`src/rtl/maxpool_pkg.sv`:
```
// Shared definitions for the maxpool controller, datapath and wrapper:
// default widths and the controller state encoding.
package maxpool_pkg;

  localparam int N_DEF = 32;
  localparam int W_DEF = 4;

  // Bit 0: a partial window is open (cnt > 0); bit 1: a result is held on the output.
  typedef enum logic [1:0] {
    ST_IDLE     = 2'd0,
    ST_ACC      = 2'd1,
    ST_HOLD     = 2'd2,
    ST_ACC_HOLD = 2'd3
  } state_e;

  function automatic state_e state_of(input logic acc, input logic hold);
    return state_e'({hold, acc});
  endfunction

endpackage

```
`src/rtl/maxpool.sv`:
```
// Signed running-maximum datapath: loads max_i when max_pool is low, keeps the
// larger of the register and max_i when max_pool is high; max_clr clears asynchronously.
module maxpool
  import maxpool_pkg::*;
#(
  parameter int N = N_DEF
) (
  input  logic         clk,
  input  logic         max_clr,
  input  logic         max_en,
  input  logic         max_pool,
  input  logic [N-1:0] max_i,
  output logic [N-1:0] max_o
);

  logic [N-1:0] res_q;
  logic [N-1:0] res_d;

  always_comb begin
    res_d = res_q;
    if (max_en) begin
      if (max_pool && ($signed(res_q) > $signed(max_i))) begin
        res_d = res_q;
      end else begin
        res_d = max_i;
      end
    end
  end

  always_ff @(posedge clk or posedge max_clr) begin
    if (max_clr) begin
      res_q <= '0;
    end else begin
      res_q <= res_d;
    end
  end

  assign max_o = res_q;

endmodule

```
`src/rtl/maxpool_unit.sv`:
```
// Complete pooling unit: the window controller driving the running-maximum datapath.
module maxpool_unit
  import maxpool_pkg::*;
#(
  parameter int N = N_DEF,
  parameter int W = W_DEF
) (
  input  logic         clk,
  input  logic         rst_n,
  input  logic         in_valid,
  output logic         in_ready,
  input  logic [N-1:0] in_data,
  input  logic [W-1:0] win_size,
  input  logic         flush,
  output logic         out_valid,
  input  logic         out_ready,
  output logic [N-1:0] out_data,
  output state_e       dbg_state
);

  logic         max_en;
  logic         max_clr;
  logic         max_pool;
  logic [N-1:0] max_i;
  logic [N-1:0] max_o;

  maxpool_ctrl #(.N(N), .W(W)) u_ctrl (
    .clk       (clk),
    .rst_n     (rst_n),
    .in_valid  (in_valid),
    .in_ready  (in_ready),
    .in_data   (in_data),
    .win_size  (win_size),
    .flush     (flush),
    .max_en    (max_en),
    .max_clr   (max_clr),
    .max_pool  (max_pool),
    .max_i     (max_i),
    .max_o     (max_o),
    .out_valid (out_valid),
    .out_ready (out_ready),
    .out_data  (out_data),
    .dbg_state (dbg_state)
  );

  maxpool #(.N(N)) u_dp (
    .clk      (clk),
    .max_clr  (max_clr),
    .max_en   (max_en),
    .max_pool (max_pool),
    .max_i    (max_i),
    .max_o    (max_o)
  );

endmodule

```
`src/rtl/maxpool_ctrl.sv`:
```
// Window controller for the maxpool datapath: counts elements per window,
// sequences set/pool updates and presents each pooled result on a valid/ready port.
module maxpool_ctrl
  import maxpool_pkg::*;
#(
  parameter int N = N_DEF,
  parameter int W = W_DEF
) (
  input  logic         clk,
  input  logic         rst_n,
  input  logic         in_valid,
  output logic         in_ready,
  input  logic [N-1:0] in_data,
  input  logic [W-1:0] win_size,
  input  logic         flush,
  output logic         max_en,
  output logic         max_clr,
  output logic         max_pool,
  output logic [N-1:0] max_i,
  input  logic [N-1:0] max_o,
  output logic         out_valid,
  input  logic         out_ready,
  output logic [N-1:0] out_data,
  output state_e       dbg_state
);

  // Handshakes: a transfer happens on a rising edge where valid && ready; valid
  // never depends on ready, and a raised out_valid holds with stable data until taken.

  logic [W-1:0] cnt_q, cnt_d;
  logic [W-1:0] win_q, win_d;
  logic         out_valid_q, out_valid_d;
  state_e       state_q, state_d;

  logic         accept;
  logic         first;
  logic [W-1:0] eff_win;
  logic         last;
  logic         flush_close;
  logic         close;

  assign in_ready = !out_valid_q || out_ready;

  always_comb begin
    accept      = in_valid && in_ready;
    first       = (cnt_q == '0);
    // A zero window length behaves as a window of one element.
    eff_win     = first ? ((win_size == '0) ? W'(1) : win_size) : win_q;
    last        = accept && (cnt_q == (eff_win - W'(1)));
    flush_close = flush && in_ready && (accept || !first);
    close       = last || flush_close;

    cnt_d = cnt_q;
    if (accept) begin
      cnt_d = cnt_q + W'(1);
    end
    if (close) begin
      cnt_d = '0;
    end

    win_d = win_q;
    if (accept && first) begin
      win_d = eff_win;
    end

    out_valid_d = out_valid_q;
    if (close) begin
      out_valid_d = 1'b1;
    end else if (out_valid_q && out_ready) begin
      out_valid_d = 1'b0;
    end

    state_d = state_of(cnt_d != '0, out_valid_d);
  end

  always_ff @(posedge clk or negedge rst_n) begin
    if (!rst_n) begin
      cnt_q       <= '0;
      win_q       <= W'(1);
      out_valid_q <= 1'b0;
      state_q     <= ST_IDLE;
    end else begin
      cnt_q       <= cnt_d;
      win_q       <= win_d;
      out_valid_q <= out_valid_d;
      state_q     <= state_d;
    end
  end

  // The datapath has no reset of its own, so it is cleared while rst_n is low.
  assign max_clr   = !rst_n;
  assign max_en    = accept && rst_n;
  assign max_pool  = !first;
  assign max_i     = in_data;
  assign out_valid = out_valid_q;
  assign out_data  = max_o;
  assign dbg_state = state_q;

endmodule

```
`config.mk`:
```
export PLATFORM = ihp-sg13g2
export DESIGN_NAME = maxpool_unit
export DESIGN_NICKNAME = d
export VERILOG_FILES = /design/src/rtl/maxpool_pkg.sv /design/src/rtl/maxpool.sv /design/src/rtl/maxpool_unit.sv /design/src/rtl/maxpool_ctrl.sv
export SDC_FILE = /design/constraint.sdc
export NUM_CORES = 1
export LEC_CHECK = 0
export BUFFER_PORTS_ARGS = -buffer_cell sg13g2_buf_2
export CORE_MARGIN = 18
export CORE_UTILIZATION = 39
export CTS_CLUSTER_SIZE = 5
export DETAILED_ROUTE_END_ITERATION = 8
export PLACE_DENSITY = 0.65
export SETUP_SLACK_MARGIN = 0.4
export SLEW_MARGIN = 10
export SYNTH_ARGS = -nofsm -noshare
export SYNTH_HDL_FRONTEND = slang
export SYNTH_HIERARCHICAL = 1
export SYNTH_SLANG_ARGS = --single-unit
```
`constraint.sdc`:
```
create_clock -name clk -period 1.36 [get_ports clk]
set_input_delay 0.068 -clock clk [delete_from_list [all_inputs] [get_ports clk]]
set_output_delay 0.068 -clock clk [all_outputs]
set_load 0.03 [all_outputs]
```
==> metrics.yaml, run 1 <==
viasPerCell: 5.76
drt_iter0_markers: 235
cpPeakStageDelay_ns: 0.20
synth.distinct_cells: 33
grt_pass1_wl_mm: 25.5
grt_max_degree: 9
crit_path_end_kind: "flop"
cpMaxStageDelayCell: "nor4_2"
gp_congestion: 0.511
post-place-ws_ns: -0.230
dieHeight_um: 167
ys.warnings.count: 5
synthTopCellsByArea: "dfrbpq_1, a221oi_1, buf_1"
final_layout_size_suffix_gt1_share_pct: 22.7
start_util_pct: 39.9
num-fill-cells: 1036
hold_viol_final: 0
setup_tns_ns: -7.02
ir_worst_vdd_mv: 9.28
n_antenna_cell: 0
relSlewSlack_pct: 89.5
firstDrtPassIters: 4
drc: 0
clkTransAtPathRegs_ns: 0.05
tightest_slew_ns: 0.263
wirelength_mm: 16.0
crit_top_cell: "a21oi_2"
crit_family: "simple AND/OR/NAND/NOR gates"
htreeDepth: 3
antenna_left: 0
worst-setup-path-type: "flop to flop"
crit_buf_inv: 2
numPortBuffers: 76
synth_top_area_share_pct: 30.9
cts_tree: "done"
fin_nets: 733
max_cap_viol_count: 0
r2r-start: "u_dp/max_o[13]"
regToRegSetupSlack_ns: -0.25
fin_total_pwr_uw: 7890
reg2reg_to: "u_dp/max_o[16]"
cp.required_ns: 1.47
path_depth: 10
synth-seq-area-share_pct: 30.9
root_buffer: "buf_4"
violations: "negative setup slack"
crit_fanout: 8
clock-sinks: 42
wl_per_cell_um: 23.0
holdBufCountCts: 0
avgSynthCellArea_um2: 12.7
path_cells: "xor2_1 -> nor4_2 -> nand4_1 -> or2_1 -> a21oi_2 -> a21oi_2 -> a21o_1 -> buf_2 -> buf_8 -> o21ai_1"
num_tap_cells: 0
dieArea_mm2: 0.0278
fin_hold_ws_ns: 0.0385
io_pins: 77
critical_path.startpoint_type: "flop"
hold_class: "input port to flop"
drv_fanout: 0
grt_use_total_pct: 7.91
ys_seq_elements: 42
p_leak_uw: 0.562
cts_buffer_depth: 2
min_period_ns: 1.61
detailroute.via_count: 4014
period_share_pct: 118
arrival_ns: 1.71
setup.worst_path.start: "u_dp/max_o[13]"
outcome: "finished, violations left"
fp-row-count: 34
powerDensity_mw_per_mm2: 946
core_area_mm2: 0.0167
antenna_found_initial: 0
die_x_um: 167
rsz0062_at_grt: "yes"
setup_violations: 32
setup_ws_ns: -0.245
slew_violations: 0
first_global_vias: 3953
worstRegToRegCells: 10
worstSetupEndpoint: "u_dp/max_o[16]"
skew_ns: 0.00862
gr-total-overflow: 0
cts_buffers: 9
synth_top_area_cell: "dfrbpq_1"
synth_cells: 525
clkLatencyLatePin_ns: 0.25
fmax_mhz: 623
syn_to_final_growth_pct: 25.2
synth_nets: 566
syn-cell-area_mm2: 0.00667
hpwlAfterDp_mm: 12.6
## metal layers
layer / vias to the layer above / track usage (%) / wire [um]
Metal5: - / 0 / 13
Metal4: 2 / 0.212 / 785
Metal3: 144 / 11.4 / 6670
Metal2: 1776 / 21.3 / 8570
Metal1: 2092 / - / -
## flip-flops by register name (all words and copies together) (netlist names)
name / count
u_dp/max_o: 32
u_ctrl/dbg_state: 1
u_ctrl/out_valid: 1
u_ctrl/cnt_q: 4
u_ctrl/win_q: 4
## timing repair
action	in CTS	in global routing
resized for setup	19	13
setup endpoints to repair	42	42
pin swaps	27	18
setup buffers	5	8
## stage by stage
stage	area [um2]	util, %	std cells
after detailed placement	7940	47.5	668
after global routing	8350	49.9	697
after CTS	8230	49.2	689
after floorplan	6690	-	525
final	8350	49.9	697
after global placement	7940	47.5	668
## Yosys cell counts (all sizes together)
cell    count
buf        90
inv        75
o21ai      45
a221oi     44
dfrbpq     42
nor3       38
and2       37
nand2b     34
nand2      17
xnor2      15
nor2       14
nor2b      13
a21oi      10
nand3       9
nand4       8
xor2        7
mux2        5
nor4        5
or2         4
or4         4
a21o        2
a22oi       2
and4        2
and3        1
nand3b      1
or3         1
## how the worst min path moves through the flow
stage | cells after the start | endpoint | slack (ns) | start
floorplan | 0 | u_ctrl/cnt_q[0] | 0.17 | rst_n
global placement | 3 | u_ctrl/win_q[3] | 0.28 | win_size[3]
detailed placement | 3 | u_ctrl/win_q[3] | 0.28 | win_size[3]
CTS | 3 | u_ctrl/win_q[3] | 0.02 | win_size[3]
global route | 3 | u_ctrl/win_q[1] | 0.02 | win_size[1]
finish | 3 | u_ctrl/win_q[3] | 0.04 | win_size[3]
## area by class of cell
class | count | area [um2] | area share [%]
inverters | 75 | 410 | 4.91
flip-flops and latches | 42 | 2080 | 24.9
multi-input cells | 318 | 3410 | 40.8
repair buffers | 246 | 2280 | 27.3
clock inverters | 6 | 32.7 | 0.391
clock buffers | 10 | 138 | 1.65
## worst reg2reg max path: stages, from the launching register on
cell,delay (ns)
dfrbpq_2,0.19
xor2_1,0.11
nor4_2,0.20
nand4_1,0.20
or2_1,0.17
a21oi_2,0.07
a21oi_2,0.10
a21o_1,0.16
buf_2,0.10
buf_8,0.09
o21ai_1,0.09
## power breakdown
part,total (uW),internal [uW],switching [uW]
clock network,593,265,327
logic,4450,2080,2370
registers,2850,2560,296
total,7890,4900,2990
## cell families (layout without fill, tap and decap cells)
family                    Yosys count  in the layout  share of synthesized area, %
and+or+nand+nor                   188            188                          26.2
AOI/OAI and AO/OA                 103            103                          17.9
buffers and inverters             165            337                          18.8
DFF                                42             42                          30.9
xor gates and xnor gates           22             22                          4.79
muxes                               5              5                          1.36
## layout by cell type, fill, tap and decap left out, drive strengths merged
| cell type | count |
|---|---|
| nand4 | 8 |
| buf | 256 |
| nor2 | 14 |
| inv | 81 |
| nor3 | 38 |
| a21o | 2 |
| xnor2 | 15 |
| a22oi | 2 |
| a221oi | 44 |
| nand2b | 34 |
| and4 | 2 |
| a21oi | 10 |
| and2 | 37 |
| nand3 | 9 |
| or4 | 4 |
| mux2 | 5 |
| and3 | 1 |
| or2 | 4 |
| dfrbpq | 42 |
| nand3b | 1 |
| nor2b | 13 |
| nand2 | 17 |
| xor2 | 7 |
| o21ai | 45 |
| or3 | 1 |
| nor4 | 5 |
Power figures use the tool's default switching activity.
==> run 2: changes to the inputs <==
--- a/config.mk
+++ b/config.mk
@@ -10,7 +10,7 @@
 export CORE_UTILIZATION = 39
 export CTS_CLUSTER_SIZE = 5
 export DETAILED_ROUTE_END_ITERATION = 8
-export PLACE_DENSITY = 0.65
+export PLACE_DENSITY = 0.63
 export SETUP_SLACK_MARGIN = 0.4
 export SLEW_MARGIN = 10
 export SYNTH_ARGS = -nofsm -noshare
==> constraint.sdc (replaced) <==
create_clock -name clk -period 2.1 [get_ports clk]
set_input_delay 0.105 -clock clk [delete_from_list [all_inputs] [get_ports clk]]
set_output_delay 0.105 -clock clk [all_outputs]
set_load 0.03 [all_outputs]
==> run 2 against run 1 <==
  * The run now ends clean
  * Sequential power fell by 31%
  * Sequential cell count did not move
  * Total power fell by 42%
  * Final cell count fell by 16%
  * Via count fell by 10%
  * Fmax fell by 1.5%
  * Clock skew fell by 0.0010 ns
  * Hold slack improved by 0.028 ns
  * Combinational power fell by 49%
  * Final area fell by 13%
  * Utilization fell by 6.7 points
  * Critical endpoint is now u_dp/max_o[22]
  * Largest cell class unchanged
  * Largest power group unchanged
==> metrics.yaml, run 2 (synthesized netlist as in run 1, its figures left out) <==
wl_metal2_mm: 7.40  # was 8.57 mm
cpMaxStageDelayCell: "or4_1"  # was nor4_2
setup_tns_ns: 0  # was -7.02 ns
placed_area_mm2: 0.00681  # was 0.00794 mm2
dr_wl_metal3_mm: 6.74  # was 6.67 mm
max_cap_viol_count: 0  # unchanged
grt_pass1_wl_mm: 23.3  # was 25.5 mm
holdBufCountCts: 0  # unchanged
critical_path.startpoint_type: "flop"  # unchanged
detailroute.via_count: 3597  # was 4014
syn_to_final_growth_pct: 8.46  # was 25.2%
drt_iter0_markers: 286  # was 235
relSlewSlack_pct: 88.9  # was 89.5%
setup_violations: 0  # was 32
worst-setup-path-type: "flop to flop"  # unchanged
period_share_pct: 77.6  # was 118%
crit_family: "simple AND/OR/NAND/NOR gates"  # unchanged
skew_ns: 0.00760  # was 0.00862 ns
grt_use_total_pct: 7.16  # was 7.91%
clock-sinks: 42  # unchanged
min_period_ns: 1.63  # was 1.61 ns
cts_buffer_depth: 2  # unchanged
path_cells: "xnor2_1 -> nand4_1 -> or4_1 -> nor4_2 -> a221oi_1 -> buf_2 -> buf_2 -> and2_1 -> a221oi_1 -> o21ai_1"  # was xor2_1 -> nor4_2 -> nand4_1 -> or2_1 -> a21oi_2 -> a21oi_2 -> a21o_1 -> buf_2 -> buf_8 -> o21ai_1
ir_worst_vdd_mv: 9.97  # was 9.28 mV
hold_class: "input port to async pin"  # was input port to flop
outcome: "finished, final reports clean"  # was finished, violations left
tightest_slew_ns: 0.278  # was 0.263 ns
drc: 0  # unchanged
powerDensity_mw_per_mm2: 637  # was 946 mW/mm2
gp_congestion: 0.508  # was 0.511
antenna_found_initial: 0  # unchanged
fp-row-count: 34  # unchanged
cpPeakStageDelay_ns: 0.26  # was 0.20 ns
start_util_pct: 39.9  # unchanged
clkTransAtPathRegs_ns: 0.05  # about the same
drv_fanout: 0  # unchanged
fin_nets: 622  # was 733
core_area_mm2: 0.0167  # unchanged
wirelength_mm: 14.8  # was 16.0 mm
gr-total-overflow: 0  # unchanged
dieArea_mm2: 0.0278  # unchanged
num_tap_cells: 0  # unchanged
hold_viol_final: 0  # unchanged
num-fill-cells: 1098  # was 1036
io_pins: 77  # unchanged
clkLatencyLatePin_ns: 0.23  # was 0.25 ns
numPortBuffers: 76  # unchanged
htreeDepth: 3  # unchanged
cts_tree: "done"  # unchanged
crit_path_end_kind: "flop"  # unchanged
firstDrtPassIters: 5  # was 4
final_cell_area_mm2: 0.00723  # was 0.00835 mm2
crit_buf_inv: 2  # unchanged
fmax_mhz: 614  # was 623 MHz
rsz0062_at_grt: "yes"  # unchanged
final_layout_size_suffix_gt1_share_pct: 22.2  # was 22.7%
layout_commonest_cell: "buf_2"  # was buf_1
p_leak_uw: 0.616  # was 0.562 uW
wl_per_cell_um: 25.3  # was 23.0 um
first_global_vias: 3524  # was 3953
crit_fanout: 8  # unchanged
slew_violations: 0  # unchanged
die_x_um: 167  # unchanged
antenna_left: 0  # unchanged
n_antenna_cell: 0  # unchanged
cp.required_ns: 2.21  # was 1.47 ns
metal4_length_um: 633  # was 785 um
grt_max_degree: 9  # unchanged
layout_common_cells: "buf_2, inv_1, o21ai_1, a221oi_1, nor3_1"  # was buf_1, buf_2, inv_1, o21ai_1, a221oi_1
largest_reg_flops: 32  # unchanged
dieHeight_um: 167  # unchanged
root_buffer: "buf_4"  # unchanged
arrival_ns: 1.74  # was 1.71 ns
hpwlAfterDp_mm: 11.5  # was 12.6 mm
cts_buffers: 9  # unchanged
viasPerCell: 6.15  # was 5.76
run 2: final timing paths:
check	from	end	slack, ns	cells after the start
worst min register to register	u_ctrl/win_q[3]	u_ctrl/win_q[3]	0.30	2
worst max-delay path	u_dp/max_o[30]	u_dp/max_o[22]	0.47	10
worst max register to register	u_dp/max_o[30]	u_dp/max_o[22]	0.47	10
max in group asynchronous	rst_n	u_dp/max_o[20]	1.16	5
worst min-delay path	rst_n	u_ctrl/win_q[2]	0.07	1
min in group clk	win_size[3]	u_ctrl/win_q[3]	0.08	3
run 2: repair_timing:
item,CTS,global route
pin swaps,3,9
gates resized for setup,9,27
setup buffers,5,16
setup endpoints to repair,33,38
run 2: area by class of cell:
cell class,count,area [um2],share of cell area (%)
Inverter,75,410,5.67
Multi-Input combinational cell,318,3370,46.6
Timing Repair Buffer,135,1210,16.8
Sequential cell,42,2070,28.7
Clock inverter,6,32.7,0.452
Clock buffer,9,131,1.81
run 2: metrics by stage:
stage	power [uW]	util [%]	hold WS, ns	std cells	setup WS [ns]
detailed placement	4110	40.7	0.295	549	0.273
floorplan	3610	-	0.202	525	0.599
finish	4610	43.2	0.0670	585	0.471
global route	4950	43.2	0.0371	585	0.375
global placement	4070	40.7	0.284	549	0.342
CTS	4520	42.1	0.0533	569	0.403
run 2: routing by layer:
metal,up-vias,track usage (%),share of wire [%]
Metal5,-,0,0.0068
Metal2,1608,18.0,50
Metal1,1866,-,-
Metal3,121,11.4,46
Metal4,2,0,4.3
run 2: power by group:
part           internal, uW  switching (uW)
Sequential             1660             312
Clock                   166             200
Combinational           999            1270
Total                  2820            1780
==> run 3: changes to the inputs <==
==> constraint.sdc (replaced) <==
create_clock -name clk -period 1.6 [get_ports clk]
set_input_delay 0.08 -clock clk [delete_from_list [all_inputs] [get_ports clk]]
set_output_delay 0.08 -clock clk [all_outputs]
set_load 0.03 [all_outputs]
==> run 3 against run 2 <==
  * First-iteration DRC count shrank 7.3%
  * Worst setup slack lost 0.45 ns
  * Final area grew 8.4%
  * Combinational power grew 54%
  * Sequential power grew 26%
  * Clock-buffer cell count is the same
  * Critical path depth shrank 1
  * Global-route usage grew 0.36 points
  * Register-to-register slack lost 0.45 ns
  * Final cell count grew 7.7%
  * Total power grew 41%
  * Die area is the same
  * Largest cell class unchanged
  * Largest power group unchanged
==> metrics.yaml, run 3 (synthesized netlist as in run 1, its figures left out) <==
outcome: "finished, final reports clean"  # unchanged
dieArea_mm2: 0.0278  # unchanged
fmax_mhz: 632  # was 614 MHz
grt_pass1_wl_mm: 24.3  # was 23.3 mm
final_layout_size_suffix_gt1_share_pct: 26.8  # was 22.2%
first_global_vias: 3813  # was 3524
rsz0062_at_grt: "yes"  # unchanged
firstDrtPassIters: 4  # was 5
r2r-start: "u_dp/max_o[18]"  # was u_dp/max_o[30]
p_leak_uw: 0.589  # was 0.616 uW
powerDensity_mw_per_mm2: 827  # was 637 mW/mm2
ir_worst_vdd_mv: 11.3  # was 9.97 mV
antenna_left: 0  # unchanged
skew_ns: 0.00724  # was 0.00760 ns
max_cap_viol_count: 0  # unchanged
setup_violations: 0  # unchanged
path_cells: "nor2b_2 -> or4_1 -> or4_1 -> or2_1 -> a21oi_2 -> a21oi_2 -> a21o_2 -> buf_8 -> o21ai_1"  # was xnor2_1 -> nand4_1 -> or4_1 -> nor4_2 -> a221oi_1 -> buf_2 -> buf_2 -> and2_1 -> a221oi_1 -> o21ai_1
root_buffer: "buf_4"  # unchanged
layout_common_cells: "buf_2, inv_1, buf_1, o21ai_1, a221oi_1"  # was buf_2, inv_1, o21ai_1, a221oi_1, nor3_1
critical_path.startpoint_type: "flop"  # unchanged
worst-setup-path-type: "flop to flop"  # unchanged
clock-sinks: 42  # unchanged
htreeDepth: 3  # unchanged
tightest_slew_ns: 0.259  # was 0.278 ns
viasPerCell: 5.94  # was 6.15
relSlewSlack_pct: 89.7  # was 88.9%
holdBufCountCts: 0  # unchanged
cpPeakStageDelay_ns: 0.26  # about the same
fin_nets: 667  # was 622
layout_commonest_cell: "buf_2"  # unchanged
dp_cells: 573  # was 549
syn_to_final_growth_pct: 17.6  # was 8.46%
crit_fanout: 7  # was 8
antenna_found_initial: 0  # unchanged
pwr-share-comb_pct: 54.0  # was 49.3%
cp.required_ns: 1.70  # was 2.21 ns
detailroute.via_count: 3742  # was 3597
multi_input_comb_area_mm2: 0.00342  # was 0.00337 mm2
instances_no_fill: 630  # was 585
drv_fanout: 0  # unchanged
drc: 0  # unchanged
clkTransAtPathRegs_ns: 0.05  # about the same
dieHeight_um: 167  # unchanged
cts_tree: "done"  # unchanged
hpwlAfterDp_mm: 11.9  # was 11.5 mm
crit_path_end_kind: "flop"  # unchanged
power_switching_uw: 2470  # was 1780 uW
pwr-share-clk_pct: 7.5  # was 8.0%
cts_buffer_depth: 2  # unchanged
setup.worst_path.start: "u_dp/max_o[18]"  # was u_dp/max_o[30]
slew_violations: 0  # unchanged
clkLatencyLatePin_ns: 0.24  # was 0.23 ns
cts_buffers: 9  # unchanged
hold_viol_final: 0  # unchanged
internal_power_uw: 4000  # was 2820 uW
setup_ws_ns: 0.0184  # was 0.471 ns
hold_class: "input port to async pin"  # unchanged
period_share_pct: 98.8  # was 77.6%
power_frac_seq_pct: 38.5  # was 42.7%
start_util_pct: 39.9  # unchanged
n_antenna_cell: 0  # unchanged
grt_max_degree: 9  # unchanged
p_sw_share_pct: 38.2  # was 38.7%
numPortBuffers: 76  # unchanged
min_period_ns: 1.58  # was 1.63 ns
seq_area_mm2: 0.00209  # was 0.00207 mm2
gr-total-overflow: 0  # unchanged
largest_reg_flops: 32  # unchanged
num-fill-cells: 1061  # was 1098
core_area_mm2: 0.0167  # unchanged
grt_use_total_pct: 7.52  # was 7.16%
io_pins: 77  # unchanged
wirelength_mm: 15.4  # was 14.8 mm
post-place-ws_ns: -0.00866  # was 0.273 ns
fp-row-count: 34  # unchanged
die_x_um: 167  # unchanged
gp_congestion: 0.499  # was 0.508
arrival_ns: 1.68  # was 1.74 ns
cpMaxStageDelayCell: "a21o_2"  # was or4_1
num_tap_cells: 0  # unchanged
drt_iter0_markers: 265  # was 286
wl_per_cell_um: 24.4  # was 25.3 um
run 3: timing repair:
action	in CTS	in global routing
pin swaps	25	12
gates cloned	0	0
setup buffers	33	9
endpoints found under the setup margin	38	38
resized for setup	53	15
run 3: path summary, 6_finish.rpt:
kind,endpoint,slack (ns),cells past startpoint
worst max-delay path,u_dp/max_o[4],0.02,9
worst min-delay path,u_ctrl/win_q[2],0.04,1
worst max register to register,u_dp/max_o[4],0.02,9
worst min register to register,u_ctrl/win_q[3],0.31,2
max in group asynchronous,u_dp/max_o[6],0.94,5
min in group clk,u_ctrl/win_q[1],0.06,3
run 3: worst max-delay path, delay by kind of cell, from the launching register on:
kind	cells	cell delay, ns
compound gates	4	0.52
buf+inv	1	0.12
flops	1	0.21
simple gates	4	0.61
run 3: power by group through the flow:
stage	registers, uW	clock network (uW)	logic, uW
after floorplan	2460	0	2300
after detailed placement	2530	0	3100
after global routing	2550	546	3840
after global placement	2510	0	3050
after CTS	2490	507	3420
final	2490	487	3500
run 3: metal layers:
| metal | routed length, um | part of all wire (%) | up-vias | global-route usage [%] |
|---|---|---|---|---|
| Metal2 | 8220 | 53 | 1650 | 19.8 |
| Metal5 | 0 | 0 | - | 0 |
| Metal4 | 725 | 4.7 | 0 | 0.228 |
| Metal3 | 6440 | 42 | 134 | 11.2 |
| Metal1 | - | - | 1958 | - |
run 3: area by class of cell:
type                            count  share of cell area (%)
Timing Repair Buffer              180                    22.4
Multi-Input combinational cell    318                    43.6
Clock inverter                      6                   0.417
Inverter                           75                    5.25
Clock buffer                        9                    1.67
Sequential cell                    42                    26.7
run 3: stage by stage:
stage	total power (uW)	setup TNS (ns)	hold slack [ns]	area (um2)	util, %
after floorplan	4760	0	0.177	6690	-
after detailed placement	5630	-0.00866	0.283	7080	42.4
final	6480	0	0.0407	7840	46.9
after global placement	5560	0	0.281	7080	42.4
after global routing	6940	-1.82	0.0174	7840	46.9
after CTS	6420	0	0.0268	7700	46.1
